`config.mk`:
```
export PLATFORM = asap7
export DESIGN_NAME = fetch_stall_ctrl
export DESIGN_NICKNAME = d
export VERILOG_FILES = /design/src/rtl/fetch_stall_ctrl.sv
export SDC_FILE = /design/constraint.sdc
export NUM_CORES = 1
export LEC_CHECK = 0
export ABC_CLOCK_PERIOD_IN_PS = 260
export BUFFER_PORTS_ARGS = -buffer_cell BUFx2_ASAP7_75t_R
export CORE_MARGIN = 0.5
export CORE_UTILIZATION = 35
export CORNER = WC
export CTS_CLUSTER_SIZE = 30
export DETAILED_ROUTE_END_ITERATION = 10
export PLACE_DENSITY = 0.67
export SYNTH_ARGS = -nofsm -noshare
export SYNTH_HDL_FRONTEND = slang
export SYNTH_SLANG_ARGS = --single-unit
export TNS_END_PERCENT = 10
```
`constraint.sdc`:
```
# times in ps, capacitances in fF
create_clock -name I_CLOCK -period 260 [get_ports I_CLOCK]
set_clock_uncertainty 15 [all_clocks]
set_input_delay 39 -clock I_CLOCK [delete_from_list [all_inputs] [get_ports I_CLOCK]]
set_output_delay 39 -clock I_CLOCK [all_outputs]
set_load 1 [all_outputs]
```
`src/rtl/fetch_stall_ctrl.sv`:
```
// fetch_stall_ctrl: priority sequencer turning hazard/redirect requests into one fetch command per cycle.
// Optional stall-cycle perf counter enabled by defining FETCH_PERF_CNT_EN.
module fetch_stall_ctrl #(
    parameter int PC_WIDTH   = 16,
    parameter int BR_TIMEOUT = 7,
    parameter int CNT_W      = 3
) (
    input  logic                I_CLOCK,
    input  logic                I_RESET,
    input  logic                I_LOCK,
    input  logic                I_BranchStallSignal,
    input  logic                I_DepStallSignal,
    input  logic                I_FRAMESTALL,
    input  logic                I_BranchAddrSelect,
    input  logic [PC_WIDTH-1:0] I_BranchPC,
    output logic                O_FetchEn,
    output logic                O_FetchStall,
    output logic                O_PCSel,
    output logic [PC_WIDTH-1:0] O_TargetPC,
    output logic [2:0]          O_State,
    output logic                O_BrTimeout,
    output logic [15:0]         O_StallCycles
);
    typedef enum logic [2:0] {IDLE, RUN, DEP, BRWAIT, REDIR, FRAME} state_t;

    state_t               state, state_nx;
    logic [CNT_W-1:0]     cnt;
    logic                 timeout_hit;

    // cnt holds completed BRWAIT cycles, so the last allowed cycle sees BR_TIMEOUT-1
    always_comb begin
        timeout_hit = (state == BRWAIT) && (cnt == CNT_W'(BR_TIMEOUT - 1));
        state_nx    = RUN;
        if (!I_LOCK)
            state_nx = IDLE;
        else if (I_BranchAddrSelect)
            state_nx = REDIR;
        else if (state == BRWAIT)
            state_nx = timeout_hit ? RUN : BRWAIT;
        else if (I_FRAMESTALL)
            state_nx = FRAME;
        else if (I_BranchStallSignal && !I_DepStallSignal)
            state_nx = BRWAIT;
        else if (I_DepStallSignal)
            state_nx = DEP;
    end

    always_ff @(posedge I_CLOCK) begin
        if (I_RESET) begin
            state       <= IDLE;
            cnt         <= '0;
            O_TargetPC  <= '0;
            O_BrTimeout <= 1'b0;
        end else begin
            state <= state_nx;
            cnt   <= (state == BRWAIT && state_nx == BRWAIT) ? cnt + 1'b1 : '0;
            if (state_nx == REDIR)
                O_TargetPC <= I_BranchPC;
            if (timeout_hit && state_nx == RUN)
                O_BrTimeout <= 1'b1;
        end
    end

    assign O_FetchEn    = (state == RUN) || (state == REDIR);
    assign O_FetchStall = (state == IDLE) || (state == BRWAIT);
    assign O_PCSel      = (state == REDIR);
    assign O_State      = state;

`ifdef FETCH_PERF_CNT_EN
    logic [15:0] stall_cnt;

    always_ff @(posedge I_CLOCK) begin
        if (I_RESET)
            stall_cnt <= '0;
        else if ((state == DEP || state == BRWAIT || state == FRAME) && stall_cnt != 16'hFFFF)
            stall_cnt <= stall_cnt + 16'd1;
    end

    assign O_StallCycles = stall_cnt;
`else
    assign O_StallCycles = 16'd0;
`endif
endmodule
```
**Word-level counts from Yosys, hierarchy flattened**

Cells that the tools add are included.

- Register bits after elaboration: 23
- Bits in latches: 0
- Bits in writable memories: 0
- ROM bits: 0
- Bits of input ports: 23
- Output and inout bits: 39
- Logic and storage cells: 29
- Memories kept: 0

- Add/subtract/negate cells: 1
- $mul: 0
- Div/mod/pow operators: 0
- Order comparisons: 0
- Equal/unequal tests: 7
- Shifts and indexed selects: 0
- Muxes and demuxes: 7
- Bitwise logic cells: 1
- Reduce and logical (&&, ||, !) cells: 9

Operators by type and width:

| kind | count |
|---|---|
| two-way mux 3 bit | 4 |
| equality test 3 bit (second input constant) | 3 |
| equality test 3 x 1 -> 1 bit (second input constant) | 2 |
| equality test 3 x 2 -> 1 bit (second input constant) | 2 |
| two-way mux 2 bit | 3 |
| logical AND 1 bit | 4 |
| adder 3 x 1 -> 3 bit (second input constant) | 1 |
| zero test 3 bit | 1 |
| logical OR 1 bit | 2 |
| OR reduction 2 bit | 1 |
| zero test 1 bit | 1 |
| inverter 1 bit | 1 |

**Longest topological paths before layout**

Gate-level depths: netlist of the first run.

- Word-level depth: 11
- Depth in mapped cells: 5
- Depth with buffers taken out: 3

**Least setup slack after synthesis of the first run**

Ideal clock, no wire load.

- Path kind: flip-flop to flip-flop
- From: register state[0] (netlist: O_State[0])
- To: register state[1] (netlist: O_State[1])
- Arrival time: 243.5 ps
- Required time: 215.0 ps
- Path slack: -28.5 ps
- Cell stages (with the launch flop): 4
- Buffers on the path: 0
- Path through: DFFHQNx1 OR2x2 OR4x1 AND5x1

- Cells in the longest elaborated chain, start to end: 6

RTL lines:

| what | RTL line | source |
|---|---|---|
| start: declaration | 26 | `state_t state, state_nx;` |
| start signal: assignment | 55 | `state <= state_nx;` |
| equality test 3 x 2 -> 1 bit * | 32, 38 |  |
| logical AND 1 bit | 32 | `timeout_hit = (state == BRWAIT) && (cnt == CNT_W'(BR_TIMEOUT - 1));` |
| two-way mux 2 bit | 39 | `state_nx = timeout_hit ? RUN : BRWAIT;` |
| two-way mux 3 bit * | 38 | `else if (state == BRWAIT)` |
| two-way mux 3 bit * | 36 | `else if (I_BranchAddrSelect)` |
| two-way mux 3 bit * | 34 | `if (!I_LOCK)` |

Every way passes the cells marked *; elsewhere a longest branch is shown, timed or not.
A chain may end at the register's enable or synchronous reset.

**Worst setup path after layout of the first run**

- From: register state[0] (netlist: O_State[0])
- To: output port O_FetchEn

- Cells in the longest elaborated chain, start to end: 2
- Elaborated cells on any way between the ends: 3
- Classes of those cells: eq/ne (2); reduce/logical (1)

RTL lines:

| what | RTL line | source |
|---|---|---|
| equality test 3 x 1 -> 1 bit or equality test 3 bit (tied branches) | 64 | `assign O_FetchEn = (state == RUN) \|\| (state == REDIR);` |
| logical OR 1 bit * | 64 |  |
| end: declaration | 16 | `output logic O_FetchEn,` |

Marks and branches as above.

==> results of run 1 <==
routing by layer:
layer,wire length [um],up-vias
M1,-,549
M2,114,635
M3,145,82
M4,24,39
M5,21,0
M6,0,0
M7,0,-
repair_timing:
item,in CTS,in global routing
pin swaps,6,1
hold buffers,21,1
setup buffers,6,2
setup endpoints to repair,30,30
resized for setup,30,1
hold endpoints to repair,19,1
stage by stage:
stage	power, mW	area, um^2
finish	0.1655	23.72
detailed placement	0.1241	20.57
CTS	0.1666	23.49
floorplan	0.1195	17.69
global route	0.1723	23.72
global placement	0.1240	20.57
logic make-up after synthesis:
group,Yosys count
compound gates,22
xor+xnor,3
buf+inv,62
simple gates,33
other cells,1
flops,23
area by class of cell:
cell class                 instances  area, um^2
fill                             238       22.93
timing repair buffer              89       7.275
sequential                        23       6.707
multi-input combinational         58       6.167
tap                               50       1.458
inverter                          25       1.123
tie                               16      0.6998
clock buffer                       4      0.2916
power breakdown:
part | total (mW) | switching [mW] | internal [mW]
registers | 0.0898 | 0.00297 | 0.0868
clock network | 0.0355 | 0.0233 | 0.0122
logic | 0.0402 | 0.0151 | 0.0249
total | 0.165 | 0.0413 | 0.124
worst reg2reg max path, stage by stage, from the launching register on:
cell and delay, ps:
DFFHQNx1 112, INVx2 24, BUFx6f 30, BUFx3 27
BUFx6f 24, BUFx6f 23, OA211x2 48, NOR2x1 17
state kept, by name (all words and copies together), names as in the netlist:
| signal | flops |
|---|---|
| O_BrTimeout | 1 |
| O_State | 3 |
| O_TargetPC | 16 |
| cnt | 3 |
cell usage in the layout (no fill, tap or decap):
master / count
BUFx2: 63
BUFx3: 24
DFFHQNx1: 23
INVx1: 23
OA211x2: 18
NAND2x1: 16
TIELOx1: 16
BUFx6f: 6
NOR2x1: 3
OR2x2: 3
AND3x2: 3
INVx2: 2
AND2x2: 2
XOR2x2: 2
OA21x2: 2
AND5x1: 2
AND2x4: 1
NAND2x2: 1
OR4x1: 1
AO32x1: 1
OR3x1: 1
OAI22x1: 1
XNOR2x2: 1
worst paths after layout:
| path | startpoint | end | slack [ps] | cells past startpoint |
|---|---|---|---|---|
| worst max-delay path | O_State[0] | O_FetchEn | -95 | 4 |
| worst min-delay path | I_RESET | O_BrTimeout | 9 | 4 |
| worst max register to register | O_State[2] | O_State[0] | -75 | 7 |
| worst min register to register | O_BrTimeout | O_BrTimeout | 70 | 1 |
==> impl_metrics.ini, run 1 <==
[timing]
fin_ws_ps = -94.82
setup_violations = 30
setup_tns_ps = -1027
hold_slack_ps = 9.060
worst_pin_slew_ps = 71.89
finalCriticalPeriod_ps = 354.8
fmax_ghz = 2.818
finalHoldViolations = 0
relSlewSlack_pct = 77.54
grt_setup_unrepaired = yes
slew_violations = 0
min_period_over_period_pct = 136.5

[global_routing]
grt_start_max_net_pins = 17
use_m4_pct = 1.727
grt.busiest_layer = M2
overflow = 0
first_global_vias = 1305
grt_util_all_layers_pct = 6.248
use_m3_pct = 12.40
grt_first_pass_wirelength_um = 482
gr-usage-m2_pct = 12.65

[place]
port-buffer-count = 45
routabilityCongestion = 0.4897
pre_cts_ws_ps = -29.72
dp_hpwl_um = 217.7
place_inst = 231

[drt]
wl_per_cell_um = 1.151
vias = 1305
drcViolationCount = 0
routed_wl_um = 305
drt-initial-drc-count = 14
antenna_left = 0
viasPerCell = 4.925
drt_pass1_iterations = 2

[cells_and_area]
final_layout_size_suffix_gt1_share_pct = 59.53
antenna_cells = 0
finalCoreUtilization_pct = 50.84
final_nets = 239
syn_to_final_growth_pct = 39.30
final_cell_count_no_fill = 265

[cts]
ctsLongestPathBuffers = 2
cts-root-buf = BUFx2
h-tree-depth = 1
worstSkewPairLatency_ps = 71
numCtsBuffers = 3
clk_pin_slew_ps = 59
numClockSinks = 23
cts_tree = built

[worst_setup_path]
worstPathMaxFanout = 2
path_delay_family = flip-flops
crit_path_frequent_cell = BUFx3
start_kind = flop
end_kind = output pin
slowest_delay_ps = 95
cp.arrival_ps = 301
cp_cell_sequence = BUFx3, XOR2x2, AND2x2, BUFx3
worst-path-buf-inv = 2
crit_required_ps = 206
cpMaxStageDelayCell = DFFHQNx1
criticalPathCategory = reg -> out

[yosys]
synthXorXnorAreaFrac_pct = 2.825
synth-main-ff-cell = DFFHQNx1
ys_types = 22
synth-simple-area-share_pct = 17.98
yosys_warnings = 1
yosys-top-cells-count = DFFHQNx1, INVx1, BUFx2, OA211x2, NAND2x1
synth_comb_area_leader = buffers and inverters
synthAdderAreaFrac_pct = 0
synth_seq_cells = 23
synth_largest_area_cell = DFFHQNx1
syn_avg_cell_area_um2 = 0.1183
async_flop_share_pct = 0
synth_cells = 144
synth-seq-area-share_pct = 39.38
synth_area_um2 = 17.03
synth.area.top_cells = DFFHQNx1, OA211x2, BUFx2, NAND2x1, BUFx3
netlist.area_leader.share_pct = 39.38
synth_compound_area_share_pct = 15.07

[power]
vdd_drop_max_mv = 1.804
power_density_mw_per_mm2 = 6977
p_leak_nw = 311.5

[floorplan]
start_util_pct = 36.50
dieHeight_um = 7.975
die_area_um2 = 63.60
core.rowCount = 25
ios = 62
core_um2 = 46.66
dieWidth_um = 7.975

[run_status]
status = complete, but fails checks
violations = negative setup slack

[worst_hold_path]
hold_path_class = in -> reg

[run]
drv_cap = 0
Note: power is estimated with default switching activity, not from simulation.
==> run 2: changes to the inputs <==
--- a/config.mk
+++ b/config.mk
@@ -6,13 +6,13 @@
 export NUM_CORES = 1
 export LEC_CHECK = 0
 export ABC_CLOCK_PERIOD_IN_PS = 260
-export BUFFER_PORTS_ARGS = -buffer_cell BUFx2_ASAP7_75t_R
 export CORE_MARGIN = 0.5
 export CORE_UTILIZATION = 35
 export CORNER = WC
 export CTS_CLUSTER_SIZE = 30
 export DETAILED_ROUTE_END_ITERATION = 10
-export PLACE_DENSITY = 0.67
+export DONT_BUFFER_PORTS = 1
+export PLACE_DENSITY = 0.55
 export SYNTH_ARGS = -nofsm -noshare
 export SYNTH_HDL_FRONTEND = slang
 export SYNTH_SLANG_ARGS = --single-unit
==> run 2 against run 1 <==
The flow still finishes with violations (negative setup slack). Final area down 9.6%. Largest cell class is now flip-flops and latches. Clock power up 30%. Clock-buffer cell count is the same. Die area did not move. Via count decreased by 7.8%.
==> impl_metrics.ini, run 2 (synthesis gave the netlist of run 1 again) <==
[power]
power.share.switching_pct = 24.19
power_density_mw_per_mm2 = 7868
finalPower_mw = 0.1686
pwr-share-clk_pct = 27.4
internal_power_mw = 0.1276
vdd_drop_max_mv = 2.314
comb_power_share_pct = 19.3
power_switching_mw = 0.04079
seq_power_share_pct = 53.3
p_leak_nw = 263.0

[floorplan]
dieHeight_um = 7.975
core.rowCount = 25
ios = 62
core_um2 = 46.66
start_util_pct = 36.50
die_area_um2 = 63.60
dieWidth_um = 7.975

[drt]
drt_pass1_iterations = 2
viasPerCell = 5.076
vias = 1203
antenna_left = 0
drt-initial-drc-count = 23
routed_wl_um = 303
wl_per_cell_um = 1.278
drcViolationCount = 0

[cts]
cts_tree = built
numCtsBuffers = 3
worstSkewPairLatency_ps = 72
numClockSinks = 23
ctsLongestPathBuffers = 2
h-tree-depth = 1
clk_pin_slew_ps = 57
cts-root-buf = BUFx2

[timing]
finalCriticalPeriod_ps = 340.6
slew_violations = 0
setup_tns_ps = -705.6
finalHoldViolations = 0
fin_ws_ps = -80.58
worst_pin_slew_ps = 79.35
fmax_ghz = 2.936
min_period_over_period_pct = 131.0
setup_violations = 13
relSlewSlack_pct = 75.20
grt_setup_unrepaired = yes

[place]
port-buffer-count = 0
place_inst = 187
routabilityCongestion = 0.5038
dp_hpwl_um = 216
pre_cts_ws_ps = -30.61

[worst_setup_path]
criticalPathCategory = reg -> out
end_kind = output pin
start_kind = flop
cp.arrival_ps = 287
worstPathMaxFanout = 3
crit_required_ps = 206

[cells_and_area]
syn_to_final_growth_pct = 25.86
final_nets = 211
num-fill-cells = 241
mostFrequentLayoutCells = BUFx2, DFFHQNx1, INVx1, OA211x2
largest_register_ffs = 16
final_layout_size_suffix_gt1_share_pct = 53.48
largest_register = O_TargetPC
final_cell_count_no_fill = 237
antenna_cells = 0
layout_commonest_cell = BUFx2

[global_routing]
grt_start_max_net_pins = 19
overflow = 0
use_m4_pct = 2.279
grt_first_pass_wirelength_um = 507
grt_util_all_layers_pct = 6.504
grt.busiest_layer = M3
use_m3_pct = 14.10
gr-usage-m2_pct = 12.15
first_global_vias = 1320

[worst_hold_path]
hold_path_class = in -> reg

[run]
drv_cap = 0

[run_status]
status = complete, but fails checks
violations = negative setup slack
## run 2: cell count changes in the layout (fill, tap and decap cells not counted), sizes merged
cell and change:
BUF -28
## run 2: critical path, stage by stage, from the launching register on
cell and delay (ps):
DFFHQNx1 102, BUFx3 40, XOR2x2 48, AND2x4 27
## run 2: per-stage QoR
stage               util (%)  cell area, um^2  hold WS, ps
global route           45.94            21.43        7.937
global placement       37.19            17.35        16.58
finish                 45.94            21.43        11.40
detailed placement     37.19            17.35        17.81
CTS                    45.81            21.37        7.715
floorplan                  -            17.69        15.95
## run 2: timing repair
action	CTS	global route
gates resized for setup	7	1
hold buffers	42	0
setup endpoints to repair	13	15
hold endpoints to repair	23	0
setup buffers	4	0
pin swaps	3	0
## run 2: path summary, 6_finish.rpt
check | start | end | slack, ps | cells past startpoint
setup / recovery | O_State[0] | O_FetchEn | -81 | 3
setup reg to reg | O_State[0] | O_BrTimeout | -54 | 4
hold reg to reg | O_BrTimeout | O_BrTimeout | 70 | 1
hold / removal | I_FRAMESTALL | O_State[0] | 11 | 4
## run 2: per-layer routing
metal | wire [um] | part of all wire, %
M6 | 0 | 0
M2 | 109 | 36
M7 | 0 | 0
M4 | 28 | 9.2
M5 | 18 | 5.9
M3 | 146 | 48
## run 2: power by group through the flow
stage	logic [mW]	clock network [mW]	registers, mW
after global placement	0.0208	0	0.0933
after CTS	0.0322	0.0475	0.0899
after global routing	0.0345	0.0501	0.0902
after detailed placement	0.0211	0	0.0934
final	0.0325	0.0463	0.0898
after floorplan	0.0264	0	0.0931
## run 2: layout make-up
| class | instances | area [um^2] | share of cell area, % |
|---|---|---|---|
| flip-flops and latches | 23 | 6.707 | 31.29 |
| repair buffers | 61 | 4.797 | 22.38 |
| inverters | 25 | 1.123 | 5.238 |
| multi-input cells | 58 | 6.226 | 29.05 |
| well taps | 50 | 1.458 | 6.803 |
| tie cells | 16 | 0.6998 | 3.265 |
| clock buffers | 4 | 0.4228 | 1.973 |
==> run 3: changes to the inputs <==
--- a/config.mk
+++ b/config.mk
@@ -5,14 +5,14 @@
 export SDC_FILE = /design/constraint.sdc
 export NUM_CORES = 1
 export LEC_CHECK = 0
-export ABC_CLOCK_PERIOD_IN_PS = 260
+export ABC_CLOCK_PERIOD_IN_PS = 410
 export CORE_MARGIN = 0.5
 export CORE_UTILIZATION = 35
 export CORNER = WC
 export CTS_CLUSTER_SIZE = 30
 export DETAILED_ROUTE_END_ITERATION = 10
 export DONT_BUFFER_PORTS = 1
-export PLACE_DENSITY = 0.55
+export PLACE_DENSITY = 0.53
 export SYNTH_ARGS = -nofsm -noshare
 export SYNTH_HDL_FRONTEND = slang
 export SYNTH_SLANG_ARGS = --single-unit
==> constraint.sdc (replaced) <==
# times in ps, capacitances in fF
create_clock -name I_CLOCK -period 410 [get_ports I_CLOCK]
set_clock_uncertainty 15 [all_clocks]
set_input_delay 61.5 -clock I_CLOCK [delete_from_list [all_inputs] [get_ports I_CLOCK]]
set_output_delay 61.5 -clock I_CLOCK [all_outputs]
set_load 1 [all_outputs]
==> run 3 against run 2 <==
The run now ends clean. Final area shrank 15%. Flip-flop and latch count is the same. Clock power shrank 50%. Combinational power shrank 54%. Die area is the same. Critical endpoint unchanged. Largest power group unchanged.
==> impl_metrics.ini, run 3 (synthesis gave the netlist of run 1 again) <==
[drt]
vias = 1064
drt-initial-drc-count = 9
routed_wl_um = 275
antenna_left = 0
drt_pass1_iterations = 2
drcViolationCount = 0
wl_per_cell_um = 1.368
viasPerCell = 5.294

[timing]
hold_slack_ps = 6.116
min_period_over_period_pct = 87.42
setup_violations = 0
setup_tns_ps = 0
finalHoldViolations = 0
worst_pin_slew_ps = 211.0
fin_ws_ps = 51.59
relSlewSlack_pct = 34.07
grt_setup_unrepaired = no
finalCriticalPeriod_ps = 358.4
fmax_ghz = 2.790
slew_violations = 0

[worst_hold_path]
hold_depth = 3
min_from = I_RESET
hold_end = O_BrTimeout
hold_path_class = in -> reg

[cts]
numCtsBuffers = 3
numClockSinks = 23
worstSkewPairLatency_ps = 71
cts_setup_buffers = 0
clk_pin_slew_ps = 59
h-tree-depth = 1
cts-root-buf = BUFx2
cts_resized = 0
ctsLongestPathBuffers = 2
cts_tree = built
cts_hold_buffers = 24

[cells_and_area]
largest_register = O_TargetPC
antenna_cells = 0
syn_to_final_growth_pct = 6.938
final_layout_size_suffix_gt1_share_pct = 42.38
mostFrequentLayoutCells = BUFx2, DFFHQNx1, INVx1, OA211x2
largest_register_ffs = 16
final_cell_count_no_fill = 201
layout_commonest_cell = BUFx2
final_nets = 175

[worst_setup_path]
start_kind = flop
cp.arrival_ps = 282
reg2reg_to = O_BrTimeout
rr_startpoint = O_State[0]
end_kind = output pin
criticalPathCategory = reg -> out
r2r_slack_ps = 76
rr_worst_depth = 4
crit_required_ps = 334
worstPathMaxFanout = 5

[power]
power_switching_mw = 0.02455
p_leak_nw = 192.4
comb_power_share_pct = 15.8
vdd_drop_max_mv = 1.114
internal_power_mw = 0.07070
finalPower_mw = 0.09545
power_density_mw_per_mm2 = 5242
seq_power_share_pct = 59.9
power.share.switching_pct = 25.72
pwr-share-clk_pct = 24.3

[floorplan]
ios = 62
dieWidth_um = 7.975
die_area_um2 = 63.60
dieHeight_um = 7.975
core_um2 = 46.66
core.rowCount = 25
start_util_pct = 36.50

[place]
place_inst = 172
routabilityCongestion = 0.5755
port-buffer-count = 0
dp_hpwl_um = 196.8
pre_cts_ws_ps = 109.1

[global_routing]
grt_util_all_layers_pct = 5.653
overflow = 0
first_global_vias = 1095
grt_start_max_net_pins = 33
grt_first_pass_wirelength_um = 436

[run]
drv_cap = 0

[run_status]
status = finished, final reports clean
## run 3: cell count changes in the layout (fill, tap and decap cells not counted)
cell	previous run	this run
BUFx3	4	0
BUFx6f	4	0
BUFx10	1	0
BUFx2	56	29
AND2x2	1	3
AND2x4	2	0
## run 3: final cells by class
cell class	instances	area (um^2)
multi-input cells	58	6.109
clock buffers	4	0.2916
inverters	25	1.123
fillers	241	28.45
repair buffers	25	1.823
flip-flops and latches	23	6.707
well taps	50	1.458
tie cells	16	0.6998
## run 3: power by group through the flow
stage	combinational (mW)	clock (mW)	sequential [mW]
2_1_floorplan	0.0168	0	0.0591
3_5_place_dp	0.0119	0	0.0593
5_1_grt	0.0159	0.0252	0.0574
4_1_cts	0.0148	0.0239	0.0572
6_report	0.0150	0.0232	0.0572
3_3_place_gp	0.0118	0	0.0593
## run 3: routing by layer
| layer | GRT usage, % | up-vias | wire [um] |
|---|---|---|---|
| M5 | 3.543 | 0 | 24 |
| M7 | 0 | - | 0 |
| M3 | 10.07 | 84 | 117 |
| M1 | - | 421 | - |
| M4 | 2.072 | 35 | 30 |
| M2 | 12.19 | 524 | 104 |
| M6 | 0 | 0 | 0 |
## run 3: per-stage QoR
stage               util (%)  cell area [um^2]
floorplan                  -             17.69
global placement       34.50             16.10
detailed placement     34.50             16.10
CTS                    38.88             18.14
global route           39.03             18.21
finish                 39.03             18.21
## run 3: worst max-delay path by stage
stage / start / to / slack, ps / cells past startpoint
floorplan: O_State[0] / O_State[1] / 122 / 3
global placement: O_State[0] / O_State[1] / 114 / 3
detailed placement: O_State[0] / O_State[1] / 109 / 3
CTS: O_State[2] / O_FetchEn / 52 / 2
global route: O_State[2] / O_FetchEn / 41 / 2
finish: O_State[2] / O_FetchEn / 52 / 2
## run 3: critical path, cell delays in order (launching register included)
cell	delay, ps
DFFHQNx1	117
XOR2x2	63
AND2x2	31
